## src/rtl/random_word_packer_if.sv

```systemverilog
// rtl/random_word_packer_if.sv - bit input / word output bundle for the random word packer
interface random_word_packer_if #(
    parameter int WIDTH = 8,
    parameter int DEPTH = 4
);
    logic                     bit_in;
    logic                     bit_valid;
    logic                     debias_en;
    logic                     clear;
    logic [WIDTH-1:0]         word_data;
    logic                     word_valid;
    logic                     word_ready;
    logic [$clog2(DEPTH):0]   fill_level;
    logic                     overflow;

    modport master (
        output bit_in, bit_valid, debias_en, clear, word_ready,
        input  word_data, word_valid, fill_level, overflow
    );

    modport slave (
        input  bit_in, bit_valid, debias_en, clear, word_ready,
        output word_data, word_valid, fill_level, overflow
    );
endinterface

```

## src/rtl/random_word_packer.sv

```systemverilog
// rtl/random_word_packer.sv - von Neumann debiaser, word assembler and FWFT output FIFO
module random_word_packer #(
    parameter int WIDTH = 8,
    parameter int DEPTH = 4
) (
    input  logic                 clk,
    input  logic                 rst_n,
    random_word_packer_if.slave  bus
);
    localparam int AW = $clog2(DEPTH);
    localparam int CW = AW + 1;
    localparam int NW = (WIDTH > 2) ? $clog2(WIDTH) : 1;

    typedef enum logic {IDLE = 1'b0, HAVE_FIRST = 1'b1} pair_state_t;

    pair_state_t      state;
    pair_state_t      state_nxt;
    logic             first_bit;
    logic             capture;
    logic             emit;
    logic             emit_bit;

    logic [WIDTH-1:0] shreg;
    logic [WIDTH-1:0] shreg_nxt;
    logic [NW-1:0]    cnt;
    logic             push;

    logic [WIDTH-1:0] mem [DEPTH];
    logic [AW-1:0]    wr_ptr;
    logic [AW-1:0]    rd_ptr;
    logic [CW-1:0]    fill;
    logic             full;
    logic             pop;
    logic             wr_en;
    logic             ovf;

    // Pair FSM: state register
    always_ff @(posedge clk or negedge rst_n) begin
        if (!rst_n) begin
            state     <= IDLE;
            first_bit <= 1'b0;
        end else if (bus.clear) begin
            state     <= IDLE;
            first_bit <= 1'b0;
        end else begin
            state <= state_nxt;
            if (capture) first_bit <= bus.bit_in;
        end
    end

    // Pair FSM: next state
    always_comb begin
        state_nxt = state;
        if (!bus.debias_en) begin
            state_nxt = IDLE;
        end else if (bus.bit_valid) begin
            case (state)
                IDLE:       state_nxt = HAVE_FIRST;
                HAVE_FIRST: state_nxt = IDLE;
                default:    state_nxt = IDLE;
            endcase
        end
    end

    // Pair FSM: outputs; a differing pair emits its first bit (10 -> 1, 01 -> 0)
    always_comb begin
        capture  = 1'b0;
        emit     = 1'b0;
        emit_bit = 1'b0;
        if (!bus.debias_en) begin
            emit     = bus.bit_valid;
            emit_bit = bus.bit_in;
        end else if (bus.bit_valid) begin
            case (state)
                IDLE:       capture = 1'b1;
                HAVE_FIRST: begin
                    emit     = (first_bit != bus.bit_in);
                    emit_bit = first_bit;
                end
                default:    capture = 1'b0;
            endcase
        end
    end

    assign shreg_nxt = {shreg[WIDTH-2:0], emit_bit};
    assign push      = emit && (cnt == NW'(WIDTH - 1));

    always_ff @(posedge clk or negedge rst_n) begin
        if (!rst_n) begin
            shreg <= '0;
            cnt   <= '0;
        end else if (bus.clear) begin
            shreg <= '0;
            cnt   <= '0;
        end else if (emit) begin
            shreg <= shreg_nxt;
            cnt   <= push ? '0 : cnt + 1'b1;
        end
    end

    assign full  = (fill == CW'(DEPTH));
    assign pop   = bus.word_valid && bus.word_ready;
    // A full FIFO still accepts a word when the head leaves on the same edge
    assign wr_en = push && (!full || pop);

    always_ff @(posedge clk or negedge rst_n) begin
        if (!rst_n) begin
            wr_ptr <= '0;
            rd_ptr <= '0;
            fill   <= '0;
            ovf    <= 1'b0;
        end else if (bus.clear) begin
            wr_ptr <= '0;
            rd_ptr <= '0;
            fill   <= '0;
            ovf    <= 1'b0;
        end else begin
            if (wr_en) wr_ptr <= wr_ptr + 1'b1;
            if (pop)   rd_ptr <= rd_ptr + 1'b1;
            case ({wr_en, pop})
                2'b10:   fill <= fill + 1'b1;
                2'b01:   fill <= fill - 1'b1;
                default: fill <= fill;
            endcase
            if (push && full && !pop) ovf <= 1'b1;
        end
    end

    always_ff @(posedge clk) begin
        if (wr_en && !bus.clear) mem[wr_ptr] <= shreg_nxt;
    end

    assign bus.word_valid = (fill != '0);
    assign bus.word_data  = bus.word_valid ? mem[rd_ptr] : '0;
    assign bus.fill_level = fill;
    assign bus.overflow   = ovf;
endmodule

```

## src/flat_wrapper.sv

```systemverilog
// flat-port wrapper written by rule: the top's interface ports become plain ports
module random_word_packer_flat 
#(
    parameter int WIDTH = 8,
    parameter int DEPTH = 4
)
  (clk, rst_n, bus_bit_in, bus_bit_valid, bus_debias_en, bus_clear, bus_word_ready, bus_word_data, bus_word_valid, bus_fill_level, bus_overflow);
  random_word_packer_if #(.WIDTH(WIDTH), .DEPTH(DEPTH)) bus_i ();
  input  logic clk;
  input  logic rst_n;
  input wire logic [$bits(bus_i.bit_in)-1:0] bus_bit_in;
  input wire logic [$bits(bus_i.bit_valid)-1:0] bus_bit_valid;
  input wire logic [$bits(bus_i.debias_en)-1:0] bus_debias_en;
  input wire logic [$bits(bus_i.clear)-1:0] bus_clear;
  input wire logic [$bits(bus_i.word_ready)-1:0] bus_word_ready;
  output wire logic [$bits(bus_i.word_data)-1:0] bus_word_data;
  output wire logic [$bits(bus_i.word_valid)-1:0] bus_word_valid;
  output wire logic [$bits(bus_i.fill_level)-1:0] bus_fill_level;
  output wire logic [$bits(bus_i.overflow)-1:0] bus_overflow;
  assign bus_i.bit_in = bus_bit_in;
  assign bus_i.bit_valid = bus_bit_valid;
  assign bus_i.debias_en = bus_debias_en;
  assign bus_i.clear = bus_clear;
  assign bus_i.word_ready = bus_word_ready;
  assign bus_word_data = bus_i.word_data;
  assign bus_word_valid = bus_i.word_valid;
  assign bus_fill_level = bus_i.fill_level;
  assign bus_overflow = bus_i.overflow;
  random_word_packer #(.WIDTH(WIDTH), .DEPTH(DEPTH)) u_core (.clk(clk), .rst_n(rst_n), .bus(bus_i));
endmodule
```

## config.mk

```make
export PLATFORM = asap7
export DESIGN_NAME = random_word_packer_flat
export DESIGN_NICKNAME = d
export VERILOG_FILES = /design/src/rtl/random_word_packer_if.sv /design/src/rtl/random_word_packer.sv /design/src/flat_wrapper.sv
export SDC_FILE = /design/constraint.sdc
export NUM_CORES = 1
export LEC_CHECK = 0
export ABC_AREA = 1
export BUFFER_PORTS_ARGS = -buffer_cell BUFx4_ASAP7_75t_R
export CORE_UTILIZATION = 40
export CORNER = BC
export CTS_CLUSTER_SIZE = 25
export DETAILED_ROUTE_END_ITERATION = 16
export MAX_ROUTING_LAYER = M5
export PLACE_DENSITY_LB_ADDON = 0.1
export SLEW_MARGIN = 20
export SYNTH_ARGS = -nofsm -noshare
export SYNTH_HDL_FRONTEND = slang
export SYNTH_SLANG_ARGS = --single-unit
```

## constraint.sdc

```tcl
# times in ps, capacitances in fF
create_clock -name clk -period 260 [get_ports clk]
set_input_delay 52 -clock clk [delete_from_list [all_inputs] [get_ports clk]]
set_output_delay 52 -clock clk [all_outputs]
set_load 1 [all_outputs]
```

==> results of run 1 <==
report_power, final:
group	internal (mW)	leakage, nW	total (mW)	switching [mW]
registers	0.271	6.08	0.287	0.0157
clock network	0.0917	0.805	0.190	0.0987
logic	0.134	19.9	0.275	0.142
worst register-to-register path: cells and delay by family, from the launching register on:
| family | cells | stage delay [ps] |
|---|---|---|
| flops | 1 | 60 |
| buf+inv | 1 | 13 |
| simple gates | 3 | 69 |
| compound gates | 2 | 55 |
| xor+xnor | 1 | 22 |
area by class of cell:
type	instances	share of cell area, %
inverters	29	3.14
multi-input cells	202	44.7
well taps	72	4.65
repair buffers	27	5.85
tie cells	20	1.94
flip-flops and latches	52	37.5
clock buffers	8	2.20
final timing paths:
kind	endpoint	cells after the start	startpoint	slack, ps
setup / recovery	bus_word_data[2]	5	u_core.rd_ptr[0]	14
hold / removal	u_core.shreg[5]	1	rst_n	8
setup reg to reg	u_core.mem[2][7]	7	u_core.first_bit	34
hold reg to reg	u_core.mem[0][7]	1	u_core.shreg[6]	41
max in group asynchronous	u_core.shreg[3]	1	rst_n	235
min in group clk	u_core.bus.fill_level[1]	2	bus_clear	21
layer usage:
metal  GRT usage, %  share of wire (%)  vias up
M6                -                  0        0
M4             1.38                4.0       18
M1                -                  -     1057
M7                -                  0        -
M2             15.0                 42     1467
M3             13.5                 52       76
M5             1.63                2.1        0
timing repair:
| item | 4_1_cts | 5_1_grt |
|---|---|---|
| setup endpoints to repair | 8 | 0 |
| endpoints found under the hold margin | 0 | 0 |
| resized for setup | 1 | 0 |
logic make-up (layout without fill, tap and decap cells):
| logic type | Yosys count | after routing | share of synthesized area [%] |
|---|---|---|---|
| AO/OA/AOI/OAI | 111 | 111 | 27.4 |
| AND/OR/NAND/NOR | 89 | 89 | 22.2 |
| flip-flops | 52 | 52 | 42.3 |
| buffers and inverters | 44 | 64 | 7.21 |
| XOR/XNOR | 2 | 2 | 0.838 |
| other | 1 | 20 | 0.109 |
flip-flops by register name, indices dropped and copies added, names as in the netlist:
| register | flops |
|---|---|
| u_core.bus.overflow | 1 |
| u_core.first_bit | 1 |
| u_core.mem | 32 |
| u_core.state | 1 |
| u_core.bus.fill_level | 3 |
| u_core.cnt | 3 |
| u_core.rd_ptr | 2 |
| u_core.wr_ptr | 2 |
| u_core.shreg | 7 |
layout by cell type, fill, tap and decap left out, types with 14 or more instances in the layout:
cell type and count:
AO21x1 61, DFFHQNx1 32, NAND2x1 27, INVx1 21, DFFASRHQNx1 20, TIEHIx1 20, BUFx4 19, OA21x2 18
AND3x1 15, AOI21x1 15, NOR2x1 15, OAI21x1 14
per-stage QoR:
step / instance area [um^2] / hold slack (ps) / setup WS (ps) / power [mW] / std cells
after floorplan: 40.9 / 35.1 / 60.8 / 0.481 / 318
after global placement: 44.1 / 42.3 / 26.2 / 0.575 / 402
after detailed placement: 44.1 / 42.6 / 23.5 / 0.575 / 402
after CTS: 45.1 / 8.64 / 12.9 / 0.759 / 410
after global routing: 45.1 / 5.74 / 4.77 / 0.779 / 410
final: 45.1 / 7.84 / 13.7 / 0.752 / 410
==> run_summary.xml, run 1 <==
<?xml version="1.0" encoding="UTF-8"?>
<metrics>
  <group name="final_layout">
    <metric name="fin_nets" unit="">344</metric>
    <metric name="final.fill_count" unit="">523</metric>
    <metric name="n_antenna_cell" unit="">0</metric>
    <metric name="layout-area-overhead-vs-synth" unit="%">12.7</metric>
    <metric name="fin_util" unit="%">46.7</metric>
    <metric name="multi_input_area" unit="um^2">20.2</metric>
    <metric name="regArea" unit="um^2">16.9</metric>
    <metric name="post_route_cells_drive_above_1_share" unit="%">24.9</metric>
  </group>
  <group name="placement">
    <metric name="detailedPlacementHpwl" unit="um">546</metric>
    <metric name="io_buffer_count" unit="">19</metric>
    <metric name="gpl.final_weighted_congestion" unit="">0.573</metric>
  </group>
  <group name="setup_path">
    <metric name="critical-path-top-delay-family" unit="">flip-flops</metric>
    <metric name="cp_data_arrival_time" unit="ps">194</metric>
    <metric name="crit_chain" unit="">BUFx3, AO21x1, AO21x1, AOI21x1, BUFx4</metric>
    <metric name="timing.critical_path.from_type" unit="">flop</metric>
    <metric name="crit_fanout" unit="">17</metric>
    <metric name="critPathCaptureType" unit="">output port</metric>
    <metric name="critPathRequiredTime" unit="ps">208</metric>
    <metric name="crit_top_cell" unit="">AO21x1</metric>
    <metric name="cpMaxStageDelayCell" unit="">DFFASRHQNx1</metric>
    <metric name="cpPeakStageDelay" unit="ps">51</metric>
    <metric name="worstSetupPathType" unit="">flop to output port</metric>
    <metric name="cp_num_buf_inv" unit="">2</metric>
  </group>
  <group name="floorplanning">
    <metric name="num_io_pins" unit="">20</metric>
    <metric name="initial_standard_cell_utilization_of_the_core" unit="%">41.4</metric>
    <metric name="fp.coreArea" unit="um^2">96.6</metric>
    <metric name="chipHeight" unit="um">12.0</metric>
    <metric name="num_rows" unit="">36</metric>
    <metric name="die_area" unit="um^2">144</metric>
    <metric name="die_w" unit="um">12.0</metric>
  </group>
  <group name="synthesis">
    <metric name="post_synth_most_frequent_cells" unit="">AO21x1 (61), DFFHQNx1 (32), NAND2x1 (27)</metric>
    <metric name="synth_seq_area_share" unit="%">42.3</metric>
    <metric name="synth.cell_area" unit="um^2">40.0</metric>
    <metric name="netlist.area_leader.share" unit="%">23.3</metric>
    <metric name="synth.area.top_cells" unit="">DFFHQNx1 (23%), DFFASRHQNx1 (19%), AO21x1 (13%)</metric>
    <metric name="synth_ff_type" unit="">DFFHQNx1</metric>
    <metric name="post_synth_inst_count" unit="">299</metric>
    <metric name="synth.avg_cell_area" unit="um^2">0.134</metric>
    <metric name="yosys_register_bits" unit="">52</metric>
    <metric name="async_set_reset_flop_share_out_of_synthesis" unit="%">38.5</metric>
    <metric name="ys_warn_count" unit="">1</metric>
    <metric name="synth_most_common_cell" unit="">AO21x1</metric>
    <metric name="synth_top_area_cell" unit="">DFFHQNx1</metric>
    <metric name="netlist-cell-type-count" unit="">28</metric>
  </group>
  <group name="sta">
    <metric name="hold_viol_final" unit="">0</metric>
    <metric name="fin_worst_skew" unit="ps">5.26</metric>
    <metric name="post-route-min-period" unit="ps">246</metric>
    <metric name="setup_viol" unit="">0</metric>
    <metric name="min_period_over_period" unit="%">94.7</metric>
    <metric name="transition_at_the_pin_with_the_smallest_max_transition_slack" unit="ps">63.3</metric>
    <metric name="unrepaired_setup_endpoints_after_global_routing" unit="">no</metric>
    <metric name="worst_slew_margin_rel" unit="%">80.2</metric>
    <metric name="maxClockFrequency" unit="MHz">4060</metric>
    <metric name="final.setup.tns" unit="ps">0</metric>
    <metric name="maxSlewViolCount" unit="">0</metric>
  </group>
  <group name="global_route">
    <metric name="first_global_vias" unit="">2436</metric>
    <metric name="global_route_wire_length_before_repair" unit="um">1220</metric>
    <metric name="grt_overflow" unit="">0</metric>
    <metric name="track_usage" unit="%">8.46</metric>
    <metric name="grt_max_degree" unit="">21</metric>
  </group>
  <group name="route">
    <metric name="routed-via-count" unit="">2618</metric>
    <metric name="ant_nets" unit="">0</metric>
    <metric name="routedWlPerCell" unit="um">1.83</metric>
    <metric name="wl_m2" unit="um">317</metric>
    <metric name="wl_m4" unit="um">30</metric>
    <metric name="m3_wire_length" unit="um">388</metric>
    <metric name="drt-total-wl" unit="um">751</metric>
    <metric name="route.detailed.drc" unit="">0</metric>
    <metric name="avgViaCountPerCell" unit="">6.39</metric>
    <metric name="drt_iter0_markers" unit="">55</metric>
    <metric name="drtPass1Iterations" unit="">3</metric>
  </group>
  <group name="clock_tree">
    <metric name="post-cts-setup-buffer-count" unit="">0</metric>
    <metric name="cts_hold_buffers" unit="">0</metric>
    <metric name="root_buffer" unit="">BUFx2</metric>
    <metric name="numClockSinks" unit="">52</metric>
    <metric name="htree_num_levels" unit="">2</metric>
    <metric name="cts_tree" unit="">done</metric>
    <metric name="path_clk_slew" unit="ps">36</metric>
    <metric name="worst_skew_pair.late_latency" unit="ps">44</metric>
    <metric name="tritoncts.num_buffers" unit="">5</metric>
    <metric name="cts-root-to-sink-buffers" unit="">2</metric>
  </group>
  <group name="flow_run">
    <metric name="max_cap_violations" unit="">0</metric>
  </group>
  <group name="power_and_ir_drop">
    <metric name="pwr_dens" unit="nW/um^2">16700</metric>
    <metric name="leakage" unit="nW">26.8</metric>
    <metric name="power.ir.vdd_worst" unit="uV">4330</metric>
  </group>
  <group name="min_path">
    <metric name="worst_hold_path_type" unit="">input pin to asynchronous set/reset pin</metric>
  </group>
  <group name="outcome">
    <metric name="run_status" unit="">complete, no violations</metric>
  </group>
</metrics>
Power figures use the tool's default switching activity.
==> inputs of run 2 (changes only) <==
--- a/config.mk
+++ b/config.mk
@@ -5,7 +5,6 @@
 export SDC_FILE = /design/constraint.sdc
 export NUM_CORES = 1
 export LEC_CHECK = 0
-export ABC_AREA = 1
 export BUFFER_PORTS_ARGS = -buffer_cell BUFx4_ASAP7_75t_R
 export CORE_UTILIZATION = 40
 export CORNER = BC
@@ -13,7 +12,7 @@
 export DETAILED_ROUTE_END_ITERATION = 16
 export MAX_ROUTING_LAYER = M5
 export PLACE_DENSITY_LB_ADDON = 0.1
-export SLEW_MARGIN = 20
+export SLEW_MARGIN = 25
 export SYNTH_ARGS = -nofsm -noshare
 export SYNTH_HDL_FRONTEND = slang
 export SYNTH_SLANG_ARGS = --single-unit
==> constraint.sdc (replaced) <==
# times in ps, capacitances in fF
create_clock -name clk -period 240 [get_ports clk]
set_input_delay 48 -clock clk [delete_from_list [all_inputs] [get_ports clk]]
set_output_delay 48 -clock clk [all_outputs]
set_load 1 [all_outputs]
==> run 2 against run 1 <==
  * Worst setup slack worse by 11 ps
  * Core utilization grew 1.5 points
  * Highest routed layer unchanged
  * Register-to-register slack lost 20 ps
  * First-iteration DRC count is 3.6% higher
  * Largest power group unchanged
  * Global-route usage is 0.52 points lower
  * Worst hold slack worse by 2.6 ps
==> run_summary.xml, run 2 <==
<?xml version="1.0" encoding="UTF-8"?>
<metrics>
  <group name="power_and_ir_drop">
    <metric name="pwr_dens" unit="nW/um^2">14600</metric>
    <metric name="share_clk_of_total_power" unit="%">30.2</metric>
    <metric name="power.combinational.fraction" unit="%">24.7</metric>
    <metric name="leakage" unit="nW">30.8</metric>
    <metric name="seq_power_share" unit="%">45.1</metric>
    <metric name="power.ir.vdd_worst" unit="uV">5350</metric>
    <metric name="netSwitchingFraction" unit="%">28.2</metric>
    <metric name="design_internal_power" unit="mW">0.488</metric>
    <metric name="post_route_total_power" unit="mW">0.680</metric>
    <metric name="net_load_switching_power" unit="mW">0.192</metric>
  </group>
  <group name="route">
    <metric name="drt_iter0_markers" unit="">57</metric>
    <metric name="route.detailed.drc" unit="">0</metric>
    <metric name="routedWlPerCell" unit="um">1.79</metric>
    <metric name="wl_m2" unit="um">324</metric>
    <metric name="drt-total-wl" unit="um">739</metric>
    <metric name="drtPass1Iterations" unit="">3</metric>
    <metric name="m3_wire_length" unit="um">364</metric>
    <metric name="dr.max_layer_used" unit="">M5</metric>
    <metric name="avgViaCountPerCell" unit="">6.35</metric>
    <metric name="routed-via-count" unit="">2623</metric>
    <metric name="ant_nets" unit="">0</metric>
    <metric name="wl_m4" unit="um">40</metric>
  </group>
  <group name="sta">
    <metric name="unrepaired_setup_endpoints_after_global_routing" unit="">yes</metric>
    <metric name="hold_viol_final" unit="">0</metric>
    <metric name="post-route-min-period" unit="ps">237</metric>
    <metric name="setup_viol" unit="">0</metric>
    <metric name="maxSlewViolCount" unit="">0</metric>
    <metric name="maxClockFrequency" unit="MHz">4220</metric>
    <metric name="fin_worst_skew" unit="ps">5.09</metric>
    <metric name="final.setup.tns" unit="ps">0</metric>
    <metric name="min_period_over_period" unit="%">98.7</metric>
    <metric name="transition_at_the_pin_with_the_smallest_max_transition_slack" unit="ps">98.3</metric>
    <metric name="worst_slew_margin_rel" unit="%">69.3</metric>
  </group>
  <group name="min_path">
    <metric name="worst_hold_path_type" unit="">input pin to asynchronous set/reset pin</metric>
  </group>
  <group name="synthesis">
    <metric name="post_synth_inst_count" unit="">296</metric>
    <metric name="synth.area.top_cells" unit="">DFFHQNx1 (23%), DFFASRHQNx1 (19%), NAND2x1 (11%)</metric>
    <metric name="yosys_register_bits" unit="">52</metric>
    <metric name="synth.avg_cell_area" unit="um^2">0.135</metric>
    <metric name="netlist-cell-type-count" unit="">32</metric>
    <metric name="synth-simple-area-share" unit="%">22.1</metric>
    <metric name="synth_seq_area_share" unit="%">42.5</metric>
    <metric name="ys_warn_count" unit="">1</metric>
    <metric name="async_set_reset_flop_share_out_of_synthesis" unit="%">38.5</metric>
    <metric name="synthXorXnorAreaFrac" unit="%">2.01</metric>
    <metric name="post_synth_most_frequent_cells" unit="">NAND2x1 (49), OA21x2 (37), INVx1 (36)</metric>
    <metric name="synth_compound_gate_area_share" unit="%">23.7</metric>
    <metric name="synth.cell_area" unit="um^2">39.8</metric>
    <metric name="synth_adder_area_share" unit="%">0</metric>
    <metric name="combinational_family_with_the_most_area_after_synthesis" unit="">compound AO/OA/AOI/OAI gates</metric>
    <metric name="synth_most_common_cell" unit="">NAND2x1</metric>
    <metric name="synth_ff_type" unit="">DFFHQNx1</metric>
    <metric name="synth_top_area_cell" unit="">DFFHQNx1</metric>
    <metric name="netlist.area_leader.share" unit="%">23.4</metric>
  </group>
  <group name="global_route">
    <metric name="grt_overflow" unit="">0</metric>
    <metric name="grt_max_degree" unit="">36</metric>
    <metric name="track_usage" unit="%">7.94</metric>
    <metric name="global_route_wire_length_before_repair" unit="um">1160</metric>
    <metric name="first_global_vias" unit="">2380</metric>
  </group>
  <group name="floorplanning">
    <metric name="fp.coreArea" unit="um^2">96.6</metric>
    <metric name="initial_standard_cell_utilization_of_the_core" unit="%">41.2</metric>
    <metric name="chipHeight" unit="um">12.0</metric>
    <metric name="die_w" unit="um">12.0</metric>
    <metric name="die_area" unit="um^2">143</metric>
    <metric name="num_io_pins" unit="">20</metric>
    <metric name="num_rows" unit="">36</metric>
  </group>
  <group name="clock_tree">
    <metric name="cts_tree" unit="">done</metric>
    <metric name="htree_num_levels" unit="">2</metric>
    <metric name="root_buffer" unit="">BUFx2</metric>
    <metric name="cts_hold_buffers" unit="">0</metric>
    <metric name="numClockSinks" unit="">52</metric>
    <metric name="path_clk_slew" unit="ps">35</metric>
    <metric name="worst_skew_pair.late_latency" unit="ps">43</metric>
    <metric name="cts-root-to-sink-buffers" unit="">2</metric>
    <metric name="tritoncts.num_buffers" unit="">5</metric>
  </group>
  <group name="setup_path">
    <metric name="crit_fanout" unit="">8</metric>
    <metric name="critPathRequiredTime" unit="ps">192</metric>
    <metric name="worstSetupPathType" unit="">flop to output port</metric>
    <metric name="critPathCaptureType" unit="">output port</metric>
    <metric name="timing.critical_path.from_type" unit="">flop</metric>
    <metric name="cp_data_arrival_time" unit="ps">189</metric>
  </group>
  <group name="final_layout">
    <metric name="reg.largest.list" unit="">u_core.mem (32), u_core.shreg (7)</metric>
    <metric name="final_cell_count_no_fill" unit="">413</metric>
    <metric name="biggest_register" unit="">u_core.mem</metric>
    <metric name="cell_area_after_layout" unit="um^2">46.5</metric>
    <metric name="fin_nets" unit="">347</metric>
    <metric name="mostFrequentLayoutCell" unit="">NAND2x1</metric>
    <metric name="largest_register_ffs" unit="">32</metric>
    <metric name="n_antenna_cell" unit="">0</metric>
    <metric name="fin_util" unit="%">48.2</metric>
    <metric name="highest_count_cells_in_the_layout_ignoring_fill_and_taps" unit="">NAND2x1 (45), OA21x2 (37), INVx1 (36)</metric>
    <metric name="post_route_cells_drive_above_1_share" unit="%">40.5</metric>
    <metric name="layout-area-overhead-vs-synth" unit="%">16.9</metric>
  </group>
  <group name="outcome">
    <metric name="run_status" unit="">complete, no violations</metric>
  </group>
  <group name="flow_run">
    <metric name="max_cap_violations" unit="">0</metric>
  </group>
  <group name="placement">
    <metric name="gpl.final_weighted_congestion" unit="">0.532</metric>
    <metric name="placedInstanceArea" unit="um^2">43.2</metric>
    <metric name="io_buffer_count" unit="">19</metric>
    <metric name="detailedPlacementHpwl" unit="um">489</metric>
    <metric name="place.detailed.instances" unit="">394</metric>
  </group>
</metrics>
==> run 2: timing repair <==
action                     in CTS  in global routing
setup buffers                   2                  4
setup endpoints to repair       9                  8
resized for setup               1                 32
pin swaps                       0                 22
gates cloned                    0                  5
==> run 2: worst paths after layout <==
| kind | start | endpoint | slack (ps) | cells after the start |
|---|---|---|---|---|
| max in group asynchronous | rst_n | u_core.shreg[6] | 220 | 1 |
| worst min-delay path | rst_n | u_core.bus.fill_level[0] | 5 | 1 |
| worst max register to register | u_core.bus.fill_level[0] | u_core.mem[0][7] | 14 | 6 |
| min in group clk | bus_clear | u_core.wr_ptr[1] | 18 | 2 |
| worst max-delay path | u_core.rd_ptr[0] | bus_word_data[4] | 3 | 6 |
| worst min register to register | u_core.shreg[5] | u_core.mem[0][6] | 38 | 1 |
==> run 2: kinds of logic after synthesis <==
logic type	count (synthesis)
AOI/OAI and AO/OA	87
xor gates and xnor gates	5
buffers and inverters	56
DFF	52
other	1
and+or+nand+nor	95
==> run 2: routing by layer <==
metal | global-route usage (%) | vias up
M1 | - | 1059
M2 | 14.6 | 1456
M3 | 12.5 | 97
M4 | 1.41 | 11
M5 | 1.15 | 0
M6 | - | 0
M7 | - | -
==> run 2: stage by stage <==
stage | hold slack [ps] | setup WS, ps
floorplan | 31.1 | 38.7
global placement | 39.9 | 23.4
detailed placement | 40.1 | 23.4
CTS | 5.05 | 0.345
global route | 3.88 | -2.54
finish | 5.21 | 3.06
==> run 2: critical path: stages (launching register included) <==
cell and delay, ps:
DFFASRHQNx1 47, BUFx6f 19, BUFx12f 16, NAND2x2 6, OA211x2 27, OA21x2 18, BUFx6f 12
==> run 2: cell type report <==
class	count	area (um^2)
fill	520	50.0
timing repair buffer	38	4.69
sequential	52	16.9
clock buffer	8	0.991
tap	72	2.10
tie	20	0.875
inverter	36	1.57
multi-input combinational	187	19.4
==> run 2: power by group through the flow <==
stage                     Sequential (mW)  Clock (mW)  Combinational (mW)
final                               0.307       0.205               0.168
after global routing                0.308       0.217               0.176
after floorplan                     0.313           0               0.105
after CTS                           0.307       0.208               0.138
after detailed placement            0.317           0               0.134
after global placement              0.317           0               0.134
